## config.mk

```make
export PLATFORM = asap7
export DESIGN_NAME = cmos_frame_capture
export DESIGN_NICKNAME = d
export VERILOG_FILES = /design/src/rtl/cmos_cap_pkg.sv /design/src/rtl/cmos_frame_capture_byte_pack.sv /design/src/rtl/cmos_frame_capture.sv
export SDC_FILE = /design/constraint.sdc
export NUM_CORES = 1
export LEC_CHECK = 0
export ABC_CLOCK_PERIOD_IN_PS = 520
export BUFFER_PORTS_ARGS = -buffer_cell BUFx4_ASAP7_75t_R
export CAP_MARGIN = 20
export CORE_UTILIZATION = 45
export CORNER = TC
export DETAILED_ROUTE_END_ITERATION = 8
export PLACE_DENSITY = 0.76
export SYNTH_ARGS = -nofsm -noshare
export SYNTH_HDL_FRONTEND = slang
export SYNTH_SLANG_ARGS = --single-unit
export TNS_END_PERCENT = 1
```

## constraint.sdc

```tcl
# times in ps, capacitances in fF
create_clock -name clk -period 520 [get_ports clk]
set_input_delay 52 -clock clk [delete_from_list [all_inputs] [get_ports clk]]
set_output_delay 52 -clock clk [all_outputs]
set_load 1 [all_outputs]
```

## src/rtl/cmos_cap_pkg.sv

```systemverilog
// Shared types and widths for the CMOS frame capture path.
package cmos_cap_pkg;

   localparam int PIX_W  = 13;
   localparam int ADDR_W = 24;
   localparam int WORD_W = 16;

   typedef enum logic [1:0] {
      IDLE    = 2'd0,
      SKIP    = 2'd1,
      CAPTURE = 2'd2
   } state_e;

   // Word address after a write; a zero-sized frame keeps the address pinned at 0.
   function automatic logic [ADDR_W-1:0] next_addr(input logic [ADDR_W-1:0] addr,
                                                   input logic [ADDR_W-1:0] max_words);
      logic [ADDR_W-1:0] nxt;
      nxt = addr + ADDR_W'(1);
      if (max_words == '0)
         nxt = '0;
      else if (addr == max_words - ADDR_W'(1))
         nxt = '0;
      return nxt;
   endfunction

endpackage

```

## src/rtl/cmos_frame_capture_byte_pack.sv

```systemverilog
// Packs consecutive href-qualified camera bytes into RGB565 words (first byte high).
module cmos_byte_pack
   import cmos_cap_pkg::*;
(
   input  logic              clk,
   input  logic              rst_n,
   input  logic              en_i,
   input  logic              href_i,
   input  logic [7:0]        data_i,
   output logic [WORD_W-1:0] word_o,
   output logic              vld_o,
   output logic              odd_o
);

   logic              toggle_q, toggle_d;
   logic [7:0]        hi_q, hi_d;
   logic              vld_q, vld_d;
   logic [WORD_W-1:0] word_q, word_d;
   logic              take;

   assign take = en_i & href_i;

   always_comb begin
      toggle_d = take & ~toggle_q;
      hi_d     = hi_q;
      vld_d    = take & toggle_q;
      word_d   = word_q;
      if (take && !toggle_q)
         hi_d = data_i;
      if (vld_d)
         word_d = {hi_q, data_i};
   end

   always_ff @(posedge clk or negedge rst_n) begin
      if (!rst_n) begin
         toggle_q <= 1'b0;
         hi_q     <= '0;
         vld_q    <= 1'b0;
         word_q   <= '0;
      end else begin
         toggle_q <= toggle_d;
         hi_q     <= hi_d;
         vld_q    <= vld_d;
         word_q   <= word_d;
      end
   end

   // A still-set toggle when href drops means the line carried an odd byte count.
   assign odd_o  = toggle_q;
   assign vld_o  = vld_q;
   assign word_o = word_q;

endmodule

```

## src/rtl/cmos_frame_capture.sv

```systemverilog
// Camera frame capture: warm-up frame skip, RGB565 packing, wrapping SDRAM
// write addresses and per-frame geometry check.
module cmos_frame_capture
   import cmos_cap_pkg::*;
#(
   parameter int WAIT_FRAMES = 10
) (
   input  logic              clk,
   input  logic              rst_n,
   input  logic              cfg_done,
   input  logic [PIX_W-1:0]  cmos_h_pixel,
   input  logic [PIX_W-1:0]  cmos_v_pixel,
   input  logic [ADDR_W-1:0] sdram_max_addr,
   input  logic              cam_vsync,
   input  logic              cam_href,
   input  logic [7:0]        cam_data,
   output logic              capture_valid,
   output logic              wr_en,
   output logic [WORD_W-1:0] wr_data,
   output logic [ADDR_W-1:0] wr_addr,
   output logic              frame_start,
   output logic              frame_done,
   output logic              size_err
);

   state_e            state_q, state_d;
   logic              vs_q, vs_prev_q, href_q, href_prev_q;
   logic [7:0]        data_q;
   logic [7:0]        skip_q, skip_d;
   logic [PIX_W-1:0]  h_q, v_q;
   logic [ADDR_W-1:0] max_q;
   logic [ADDR_W-1:0] addr_q, addr_d;
   logic [PIX_W-1:0]  pix_q, pix_d, line_q, line_d;
   logic              bad_q, bad_d;
   logic              fs_q, fs_d, fd_q, fd_d, err_q, err_d;

   logic              boundary, line_end, active, enter, restart;
   logic [PIX_W-1:0]  line_pix;
   logic              line_bad;
   logic              pk_vld, pk_odd;
   logic [WORD_W-1:0] pk_word;

   always_ff @(posedge clk or negedge rst_n) begin
      if (!rst_n) begin
         vs_q        <= 1'b0;
         vs_prev_q   <= 1'b0;
         href_q      <= 1'b0;
         href_prev_q <= 1'b0;
         data_q      <= '0;
      end else begin
         vs_q        <= cam_vsync;
         vs_prev_q   <= vs_q;
         href_q      <= cam_href;
         href_prev_q <= href_q;
         data_q      <= cam_data;
      end
   end

   assign boundary = vs_q & ~vs_prev_q;
   assign line_end = href_prev_q & ~href_q;
   assign active   = (state_q == CAPTURE) & cfg_done;
   assign enter    = (state_q == SKIP) & cfg_done & boundary & (skip_q == 8'(WAIT_FRAMES));
   assign restart  = enter | (active & boundary);

   // The last word of a line can land in the same cycle its href fall is seen.
   assign line_pix = pix_q + PIX_W'(pk_vld);
   assign line_bad = (line_pix != h_q) | pk_odd;

   cmos_byte_pack u_pack (
      .clk    (clk),
      .rst_n  (rst_n),
      .en_i   (active),
      .href_i (href_q),
      .data_i (data_q),
      .word_o (pk_word),
      .vld_o  (pk_vld),
      .odd_o  (pk_odd)
   );

   always_comb begin
      state_d = state_q;
      skip_d  = skip_q;
      addr_d  = addr_q;
      pix_d   = pix_q;
      line_d  = line_q;
      bad_d   = bad_q;
      fs_d    = 1'b0;
      fd_d    = 1'b0;
      err_d   = 1'b0;

      if (!cfg_done) begin
         state_d = IDLE;
         skip_d  = '0;
         addr_d  = '0;
         pix_d   = '0;
         line_d  = '0;
         bad_d   = 1'b0;
      end else begin
         case (state_q)
            IDLE: begin
               state_d = SKIP;
               skip_d  = '0;
            end
            SKIP: begin
               if (enter) begin
                  state_d = CAPTURE;
                  skip_d  = '0;
               end else if (boundary) begin
                  skip_d = skip_q + 8'd1;
               end
            end
            CAPTURE: state_d = CAPTURE;
            default: state_d = IDLE;
         endcase

         if (restart) begin
            fs_d   = 1'b1;
            fd_d   = active;
            err_d  = active & (bad_q | (line_end & line_bad) |
                               ((line_q + PIX_W'(line_end)) != v_q));
            addr_d = '0;
            pix_d  = '0;
            line_d = '0;
            bad_d  = 1'b0;
         end else if (active) begin
            if (pk_vld)
               addr_d = next_addr(addr_q, max_q);
            if (line_end) begin
               pix_d  = '0;
               line_d = line_q + PIX_W'(1);
               bad_d  = bad_q | line_bad;
            end else if (pk_vld) begin
               pix_d = pix_q + PIX_W'(1);
            end
         end
      end
   end

   always_ff @(posedge clk or negedge rst_n) begin
      if (!rst_n) begin
         state_q <= IDLE;
         skip_q  <= '0;
         addr_q  <= '0;
         pix_q   <= '0;
         line_q  <= '0;
         bad_q   <= 1'b0;
         fs_q    <= 1'b0;
         fd_q    <= 1'b0;
         err_q   <= 1'b0;
         h_q     <= '0;
         v_q     <= '0;
         max_q   <= '0;
      end else begin
         state_q <= state_d;
         skip_q  <= skip_d;
         addr_q  <= addr_d;
         pix_q   <= pix_d;
         line_q  <= line_d;
         bad_q   <= bad_d;
         fs_q    <= fs_d;
         fd_q    <= fd_d;
         err_q   <= err_d;
         // Geometry is sampled only at frame start so mid-frame changes wait a frame.
         if (restart) begin
            h_q   <= cmos_h_pixel;
            v_q   <= cmos_v_pixel;
            max_q <= sdram_max_addr;
         end
      end
   end

   assign capture_valid = (state_q == CAPTURE);
   assign wr_en         = pk_vld;
   assign wr_data       = pk_word;
   assign wr_addr       = addr_q;
   assign frame_start   = fs_q;
   assign frame_done    = fd_q;
   assign size_err      = err_q;

endmodule
```

==> impl_metrics.tcl, run 1 <==
set metrics [dict create \
    crit_path_max_incr_delay_ps 79 \
    num_rows 62 \
    crit_slowest_cell "DFFASRHQNx1" \
    dpl_cell_area_um2 151 \
    start_util 0.461 \
    tightest_slew_ps 179 \
    leakage_nw 124 \
    p_clk_frac 0.471 \
    layout.nets 1286 \
    post-route-drc-count 0 \
    internal-power_mw 0.477 \
    layout_common_cells "DFFASRHQNx1 (152), TIEHIx1 (152), BUFx4 (108)" \
    drv_cap 0 \
    irDropWorstVdd_uv 2740 \
    arrival_ps 577 \
    fmax_ghz 2.00 \
    power_frac_comb 0.163 \
    clk_latency_ps 87 \
    p_total_mw 0.731 \
    seqPwrFrac 0.365 \
    clock_sinks 152 \
    wl_m4_um 247 \
    ios 108 \
    wl_m3_um 1380 \
    period_minus_slack_ps 499 \
    routedWlPerCell_um 1.94 \
    outcome "finished clean" \
    reg2reg_depth 9 \
    fin_setup_tns_ps 0 \
    crit-reg2reg-launch "max_q[2]" \
    postSynth.asyncResetShare 1.00 \
    hpwl_um 1930 \
    areaGrowthSynthToFinish_pct 24.5 \
    vias 9529 \
    final_cells 1360 \
    synth_seq_cells 152 \
    start_kind "register" \
    path_max_fanout 17 \
    clk_pin_slew_ps 22 \
    cts_resized 0 \
    drt-initial-drc-count 232 \
    via_per_inst 7.01 \
    r2r-end "wr_addr[12]" \
    totalWireLength_um 2640 \
    syn_area_per_cell_um2 0.146 \
    grt_pass1_wl_um 4300 \
    setup_viol 0 \
    min_to "data_q[4]" \
    synth_area_um2 131 \
    crit_required_ps 597 \
    grtUsageTotal 0.0902 \
    core_um2 285 \
    setup_slack_ps 20.5 \
    die-area_um2 364 \
    cts-root-buf "BUFx4" \
    place_ws_ps 33.3 \
    grt_max_degree 79 \
    slew_headroom 0.439 \
    r2r_slack_ps 21 \
    final_core_util 0.574 \
    path_cells "AND4x2 > AND4x1 > XNOR2x2 > OA211x2 > OR3x1 > OR4x1 > BUFx3 > AO32x1 > AO22x2" \
    synth_cell_types 41 \
    grt_pass1_vias 8765 \
    antenna_cells 0 \
    p_per_area_nw_per_um2 4480 \
    ant_nets 0 \
    placed_cells 1254 \
    rsz0062_at_grt "false" \
    cp-end-kind "register" \
    skew_ps 7.30 \
    io_buffer_count 107 \
    stdcell_area_um2 163 \
    fp.dieH_um 19.1 \
    yosys_warnings 1 \
    crit_type "register to register" \
    yosysSeqAreaShare 0.439 \
    hold_start "cam_data[4]" \
    finalMaxSlewViolations 0 \
    drtPass1Iterations 4 \
    hp-class "primary input to register" \
    finalCritPeriodShare 0.961 \
    switching_share 0.347 \
    cts_max_level 4 \
    synth_flop_cell "DFFASRHQNx1" \
    hold_viol_final 0 \
    grt_overflow_total 0 \
    gp_congestion 0.555 \
    drive_above_1_share 0.349 \
    cp_top_family "simple AND/OR/NAND/NOR gates" \
    clockBufferDepth 2 \
    cts_tree "built" \
    synthCells 898 \
    die_width_um 19.1 \
    cts_inserted_buffers 17 \
    hold_depth 3 \
    p_switching_mw 0.254 \
    crit_buf_inv 1 \
    timing.hold.ws_ps 4.79 \
    wl_m2_um 952 \
]
==> power by group through the flow <==
stage,Combinational (mW),Clock (mW),Sequential (mW)
5_1_grt,0.126,0.360,0.268
2_1_floorplan,0.0813,0,0.271
3_5_place_dp,0.109,0,0.274
3_3_place_gp,0.109,0,0.273
4_1_cts,0.119,0.348,0.267
6_report,0.119,0.345,0.267
==> layout make-up <==
class / instances / area [µm²]
Clock buffer: 17 / 3.37
Clock inverter: 15 / 4.07
Fill cell: 1371 / 121
Inverter: 86 / 3.79
Multi-Input combinational cell: 616 / 66.3
Sequential cell: 152 / 57.6
Tap cell: 124 / 3.62
Tie cell: 152 / 6.65
Timing Repair Buffer: 198 / 18.0
==> flip-flops by register name, summed over array words and instances, names as in the netlist, 2 cells and up <==
register and count:
line_q 13, v_q 13, max_q 24, wr_addr 24, u_pack.word_o 16, u_pack.hi_q 8, data_q 8, h_q 13
pix_q 13, skip_q 8, state_q 2
==> how the worst max path moves through the flow <==
stage | start | end | slack (ps) | cells after the start
3_3_place_gp | max_q[3] | wr_addr[12] | 40 | 9
2_1_floorplan | max_q[0] | wr_addr[12] | 98 | 10
3_5_place_dp | max_q[3] | wr_addr[12] | 33 | 9
5_1_grt | max_q[2] | wr_addr[12] | 13 | 9
6_report | max_q[2] | wr_addr[12] | 21 | 9
4_1_cts | max_q[2] | wr_addr[9] | 27 | 9
==> worst reg2reg max path, stage delays in order, from the launching register on <==
cell         delay (ps)
DFFASRHQNx1          79
AND4x2               64
AND4x1               50
XNOR2x2              39
OA211x2              34
OR3x1                31
OR4x1                77
BUFx3                51
AO32x1               39
AO22x2               26
==> kinds of logic after synthesis <==
| family | after synthesis | share of synthesized area |
|---|---|---|
| xor gates and xnor gates | 78 | 0.0957 |
| AOI/OAI and AO/OA | 183 | 0.155 |
| adders and majority gates | 1 | 0.00100 |
| DFF | 152 | 0.439 |
| other | 1 | 0.000333 |
| buffers and inverters | 129 | 0.0551 |
| and+or+nand+nor | 354 | 0.253 |
==> Yosys cell counts (4+ instances only) <==
| cell type | instances | share of area |
|---|---|---|
| OA21x2 | 27 | 0.021 |
| AO32x1 | 13 | 0.012 |
| NOR3x1 | 4 | 0.0049 |
| OAI21x1 | 53 | 0.047 |
| AND5x1 | 6 | 0.0053 |
| AOI21x1 | 15 | 0.013 |
| AO21x1 | 48 | 0.032 |
| OA211x2 | 8 | 0.0071 |
| XOR2x2 | 23 | 0.028 |
| BUFx3 | 5 | 0.0033 |
| OA22x2 | 4 | 0.0044 |
| INVx1 | 86 | 0.029 |
| NOR2x1 | 24 | 0.016 |
| OR5x1 | 14 | 0.012 |
| AND4x1 | 25 | 0.019 |
| BUFx2 | 34 | 0.019 |
| OR2x2 | 25 | 0.017 |
| DFFASRHQNx1 | 152 | 0.44 |
| OR3x1 | 46 | 0.031 |
| OR4x1 | 13 | 0.010 |
| AND3x1 | 54 | 0.036 |
| NAND2x1 | 84 | 0.056 |
| AND2x2 | 49 | 0.033 |
| XNOR2x2 | 52 | 0.064 |
| NAND3x1 | 8 | 0.0098 |
==> layer usage <==
metal | share of wire | vias up | track usage
M7 | 0 | - | 0
M2 | 0.36 | 5357 | 0.202
M6 | 0 | 0 | 0
M4 | 0.094 | 67 | 0.0274
M3 | 0.52 | 543 | 0.191
M1 | - | 3562 | -
M5 | 0.023 | 0 | 0.0185
==> timing repair <==
action                                 in CTS  in global routing
hold buffers                               72                  2
endpoints found under the hold margin     108                  2
setup buffers                               0                  0
Note: power is estimated with default switching activity, not from simulation.
==> run 2, diff against run 1 <==
- REMOVE_ABC_BUFFERS: unset -> 1
==> run 2 against run 1 <==
Against the previous run: sequential cell count stayed put; fmax hardly changed; die area unchanged; hold slack worse by 3.9 ps; clock skew is 0.50 ps higher; final cell count up 0.22%; sequential power barely moved.
==> impl_metrics.tcl, run 2 (synthesis gave the netlist of run 1 again) <==
set metrics [dict create \
    outcome "finished clean" \
    layout_common_cells "DFFASRHQNx1 (152), TIEHIx1 (152), BUFx4 (108)" \
    place_ws_ps 31.9 \
    grt_pass1_wl_um 4210 \
    num_rows 62 \
    crit_required_ps 596 \
    clockBufferDepth 2 \
    wl_m3_um 1290 \
    via_per_inst 6.89 \
    layout.nets 1289 \
    leakage_nw 124 \
    grt_pass1_vias 8708 \
    setup_viol 0 \
    finalMaxSlewViolations 0 \
    cts_tree "built" \
    finalCritPeriodShare 0.960 \
    fillers 1453 \
    routedWlPerCell_um 1.91 \
    fp.dieH_um 19.1 \
    slew_headroom 0.411 \
    ios 108 \
    clock_sinks 152 \
    grt_overflow_total 0 \
    areaGrowthSynthToFinish_pct 23.3 \
    drtPass1Iterations 4 \
    timing.hold.ws_ps 0.867 \
    p_per_area_nw_per_um2 4350 \
    irDropWorstVdd_uv 1870 \
    drive_above_1_share 0.350 \
    multiInputGateArea_um2 66.3 \
    clk_latency_ps 88 \
    start_kind "register" \
    final_cells 1363 \
    crit-reg2reg-launch "max_q[4]" \
    postCtsHoldBufs 72 \
    r2r_slack_ps 21 \
    placed_cells 1254 \
    cts_inserted_buffers 17 \
    drt-initial-drc-count 193 \
    setup_slack_ps 20.7 \
    hp-class "primary input to async pin" \
    wl_m2_um 971 \
    wl_m4_um 270 \
    hpwl_um 1900 \
    drv_cap 0 \
    rsz0062_at_grt "false" \
    clk_pin_slew_ps 17 \
    cts_resized 0 \
    r2r-end "wr_addr[18]" \
    cp-end-kind "register" \
    skew_ps 7.80 \
    antenna_cells 0 \
    path_max_fanout 19 \
    totalWireLength_um 2600 \
    start_util 0.461 \
    cts-root-buf "BUFx4" \
    core_um2 285 \
    die-area_um2 364 \
    p_total_mw 0.703 \
    arrival_ps 576 \
    tightest_slew_ps 189 \
    post-cts-setup-buffer-count 0 \
    hold_viol_final 0 \
    final-seq-area_um2 57.6 \
    crit_type "register to register" \
    grt_max_degree 63 \
    die_width_um 19.1 \
    fmax_ghz 2.00 \
    gp_congestion 0.572 \
    vias 9389 \
    period_minus_slack_ps 499 \
    ant_nets 0 \
    grtUsageTotal 0.0890 \
    fin_setup_tns_ps 0 \
    post-route-drc-count 0 \
    reg2reg_depth 9 \
    cts_max_level 4 \
    io_buffer_count 107 \
]
run 2: cell count changes in the layout (fill, tap and decap cells not counted), moves of 2 or more:
cell          before  now
BUFx2             74   78
CKINVDCx6p67       4    0
CKINVDCx8          4    0
INVx4              0    4
BUFx10            16   18
BUFx8              0    2
CKINVDCx10         2    0
CKINVDCx5p33       0    2
INVx3              1    3
INVx6              0    2
INVx8              2    0
run 2: critical path, cell delays in order, from the launching register on:
cell         delay [ps]
DFFASRHQNx1          74
AND4x1               67
AND4x1               44
XNOR2x2              39
OR4x1                33
OR4x1                38
OR4x1                84
BUFx3                50
AO32x1               36
AO21x1               21
run 2: worst max-delay path by stage:
stage	from	end	slack, ps	cells past startpoint
floorplan	state_q[0]	v_q[11]	-108	6
global placement	max_q[4]	wr_addr[13]	37	9
detailed placement	max_q[4]	wr_addr[18]	32	9
CTS	max_q[4]	wr_addr[18]	26	9
global route	max_q[4]	wr_addr[18]	12	9
finish	max_q[4]	wr_addr[18]	21	9
run 2: per-stage QoR:
step | instance area (µm²) | utilization
floorplan | 134 | -
global placement | 151 | 0.529
detailed placement | 151 | 0.529
CTS | 161 | 0.567
global route | 162 | 0.568
finish | 162 | 0.568
run 2: per-layer routing:
metal / share of wire / vias to the layer above / global-route usage
M7: 0 / - / 0
M6: 0 / 0 / 0
M5: 0.027 / 0 / 0.0241
M4: 0.10 / 81 / 0.0275
M3: 0.50 / 561 / 0.178
M2: 0.37 / 5180 / 0.207
M1: - / 3567 / -
run 2: cell type report:
class / instances / share of cell area
sequential: 152 / 0.356
clock buffer: 21 / 0.0247
multi-input combinational: 616 / 0.410
timing repair buffer: 201 / 0.113
clock inverter: 11 / 0.00911
inverter: 86 / 0.0234
tap: 124 / 0.0224
tie: 152 / 0.0411
run 2: power by group:
| group | switching [mW] | total (mW) | internal (mW) |
|---|---|---|---|
| Sequential | 0.0163 | 0.267 | 0.251 |
| Combinational | 0.0551 | 0.120 | 0.0653 |
| Clock | 0.147 | 0.315 | 0.169 |
| Total | 0.218 | 0.703 | 0.485 |
==> run 3, diff against run 2 <==
- ABC_CLOCK_PERIOD_IN_PS: 520 -> 480
- clock period: 520 -> 480 ps (I/O delays scaled with it)
==> run 3 against run 2 <==
Against the previous run: the run now ends with hold timing, slew limit unresolved; fmax is 6.3% higher; critical endpoint is now wr_addr[16]; cell area is 0.98% higher; core utilization is 0.56 points higher; non-clock buffer count is 18 higher; via count is 0.96% higher; largest power group unchanged; hold slack worse by 6.5 ps; critical path depth stayed put; largest cell class unchanged.
==> impl_metrics.tcl, run 3 (synthesis gave the netlist of run 1 again) <==
set metrics [dict create \
    grt_pass1_wl_um 4210 \
    dpl_cell_area_um2 152 \
    crit_path_max_incr_delay_ps 79 \
    vias 9479 \
    path_cells "AND4x2 > AND4x1 > XNOR2x2 > OR4x1 > OR4x1 > OR4x2 > BUFx6f > AO32x1 > AO21x1" \
    r2r-end "wr_addr[16]" \
    reg2reg_depth 9 \
    gp_congestion 0.564 \
    p_clk_frac 0.441 \
    arrival_ps 545 \
    num_rows 62 \
    die_width_um 19.1 \
    clockBufferDepth 2 \
    power_frac_comb 0.177 \
    start_util 0.461 \
    p_per_area_nw_per_um2 4630 \
    clk_pin_slew_ps 20 \
    irDropWorstVdd_uv 2390 \
    stdcell_area_um2 163 \
    ios 108 \
    layout_common_cells "DFFASRHQNx1 (152), TIEHIx1 (152), BUFx4 (108)" \
    violations "hold timing, slew limit" \
    outcome "finished with violations" \
    crit_required_ps 556 \
    setup_viol 0 \
    crit-reg2reg-launch "max_q[2]" \
    skew_ps 6.48 \
    totalWireLength_um 2630 \
    slew_headroom -0.0223 \
    ant_nets 0 \
    final_core_util 0.574 \
    cts-root-buf "BUFx4" \
    final_cells 1380 \
    die-area_um2 364 \
    grt_pass1_vias 8754 \
    core_um2 285 \
    hp-class "primary input to async pin" \
    areaGrowthSynthToFinish_pct 24.5 \
    placed_cells 1266 \
    p_switching_mw 0.236 \
    internal-power_mw 0.519 \
    clk_latency_ps 86 \
    r2r_slack_ps 10 \
    via_per_inst 6.87 \
    drive_above_1_share 0.360 \
    tightest_slew_ps 327 \
    post-route-drc-count 0 \
    io_buffer_count 107 \
    grt_max_degree 90 \
    cts_tree "built" \
    layout.nets 1307 \
    crit_buf_inv 1 \
    cts_max_level 4 \
    seqPwrFrac 0.382 \
    drv_cap 0 \
    cp_common_cell "OR4x1" \
    hpwl_um 1930 \
    cp_top_family "simple AND/OR/NAND/NOR gates" \
    crit_start "max_q[2]" \
    leakage_nw 126 \
    crit_slowest_cell "DFFASRHQNx1" \
    grt_overflow_total 0 \
    start_kind "register" \
    routedWlPerCell_um 1.91 \
    crit_type "register to register" \
    rsz0062_at_grt "false" \
    clock_sinks 152 \
    drtPass1Iterations 4 \
    drt-initial-drc-count 230 \
    period_minus_slack_ps 470 \
    grtUsageTotal 0.0884 \
    antenna_cells 0 \
    cp-end-kind "register" \
    path_max_fanout 16 \
    hold_viol_final 9 \
    fmax_ghz 2.13 \
    finalCritPeriodShare 0.978 \
    finalMaxSlewViolations 21 \
    timing.hold.ws_ps -5.67 \
    switching_share 0.313 \
    post-cts-setup-buffer-count 0 \
    cts_inserted_buffers 17 \
    fp.dieH_um 19.1 \
    fillers 1471 \
]
==> run 3: stage by stage <==
step | worst slack (ps) | setup TNS, ps | total power [mW]
finish | 10.4 | 0 | 0.755
global route | 3.94 | 0 | 0.778
CTS | 14.9 | 0 | 0.758
detailed placement | 6.72 | 0 | 0.417
global placement | 12.0 | 0 | 0.415
floorplan | -148 | -7249 | 0.378
==> run 3: routing by layer <==
layer / global-route usage / share of wire / routed length [µm]
M2: 0.209 / 0.38 / 1010
M3: 0.177 / 0.50 / 1310
M4: 0.0250 / 0.093 / 245
M5: 0.0220 / 0.027 / 71
M6: 0 / 0 / 0
M7: 0 / 0 / 0
==> run 3: timing repair <==
item,4_1_cts,5_1_grt
hold endpoints to repair,61,21
resized for setup,1,0
hold buffers,71,12
endpoints found under the setup margin,3,0
==> run 3: area by class of cell <==
type	count	area [µm²]	area share
multi-input cells	616	66.3	0.406
flip-flops and latches	152	57.6	0.353
repair buffers	219	19.9	0.122
tie cells	152	6.65	0.0407
clock buffers	20	3.79	0.0232
inverters	86	3.79	0.0232
well taps	124	3.62	0.0221
clock inverters	11	1.71	0.0104
==> run 3: power groups by stage <==
stage | logic (mW) | clock network (mW) | registers [mW]
global route | 0.140 | 0.349 | 0.290
global placement | 0.121 | 0 | 0.295
finish | 0.134 | 0.333 | 0.289
floorplan | 0.0819 | 0 | 0.296
CTS | 0.132 | 0.337 | 0.289
detailed placement | 0.122 | 0 | 0.295
==> run 3: how the worst max path moves through the flow <==
stage | to | slack [ps] | depth (start not counted)
4_1_cts | wr_addr[18] | 15 | 9
3_3_place_gp | wr_addr[18] | 12 | 9
5_1_grt | wr_addr[18] | 4 | 9
3_5_place_dp | wr_addr[1] | 7 | 9
2_1_floorplan | v_q[11] | -148 | 6
6_report | wr_addr[16] | 10 | 9
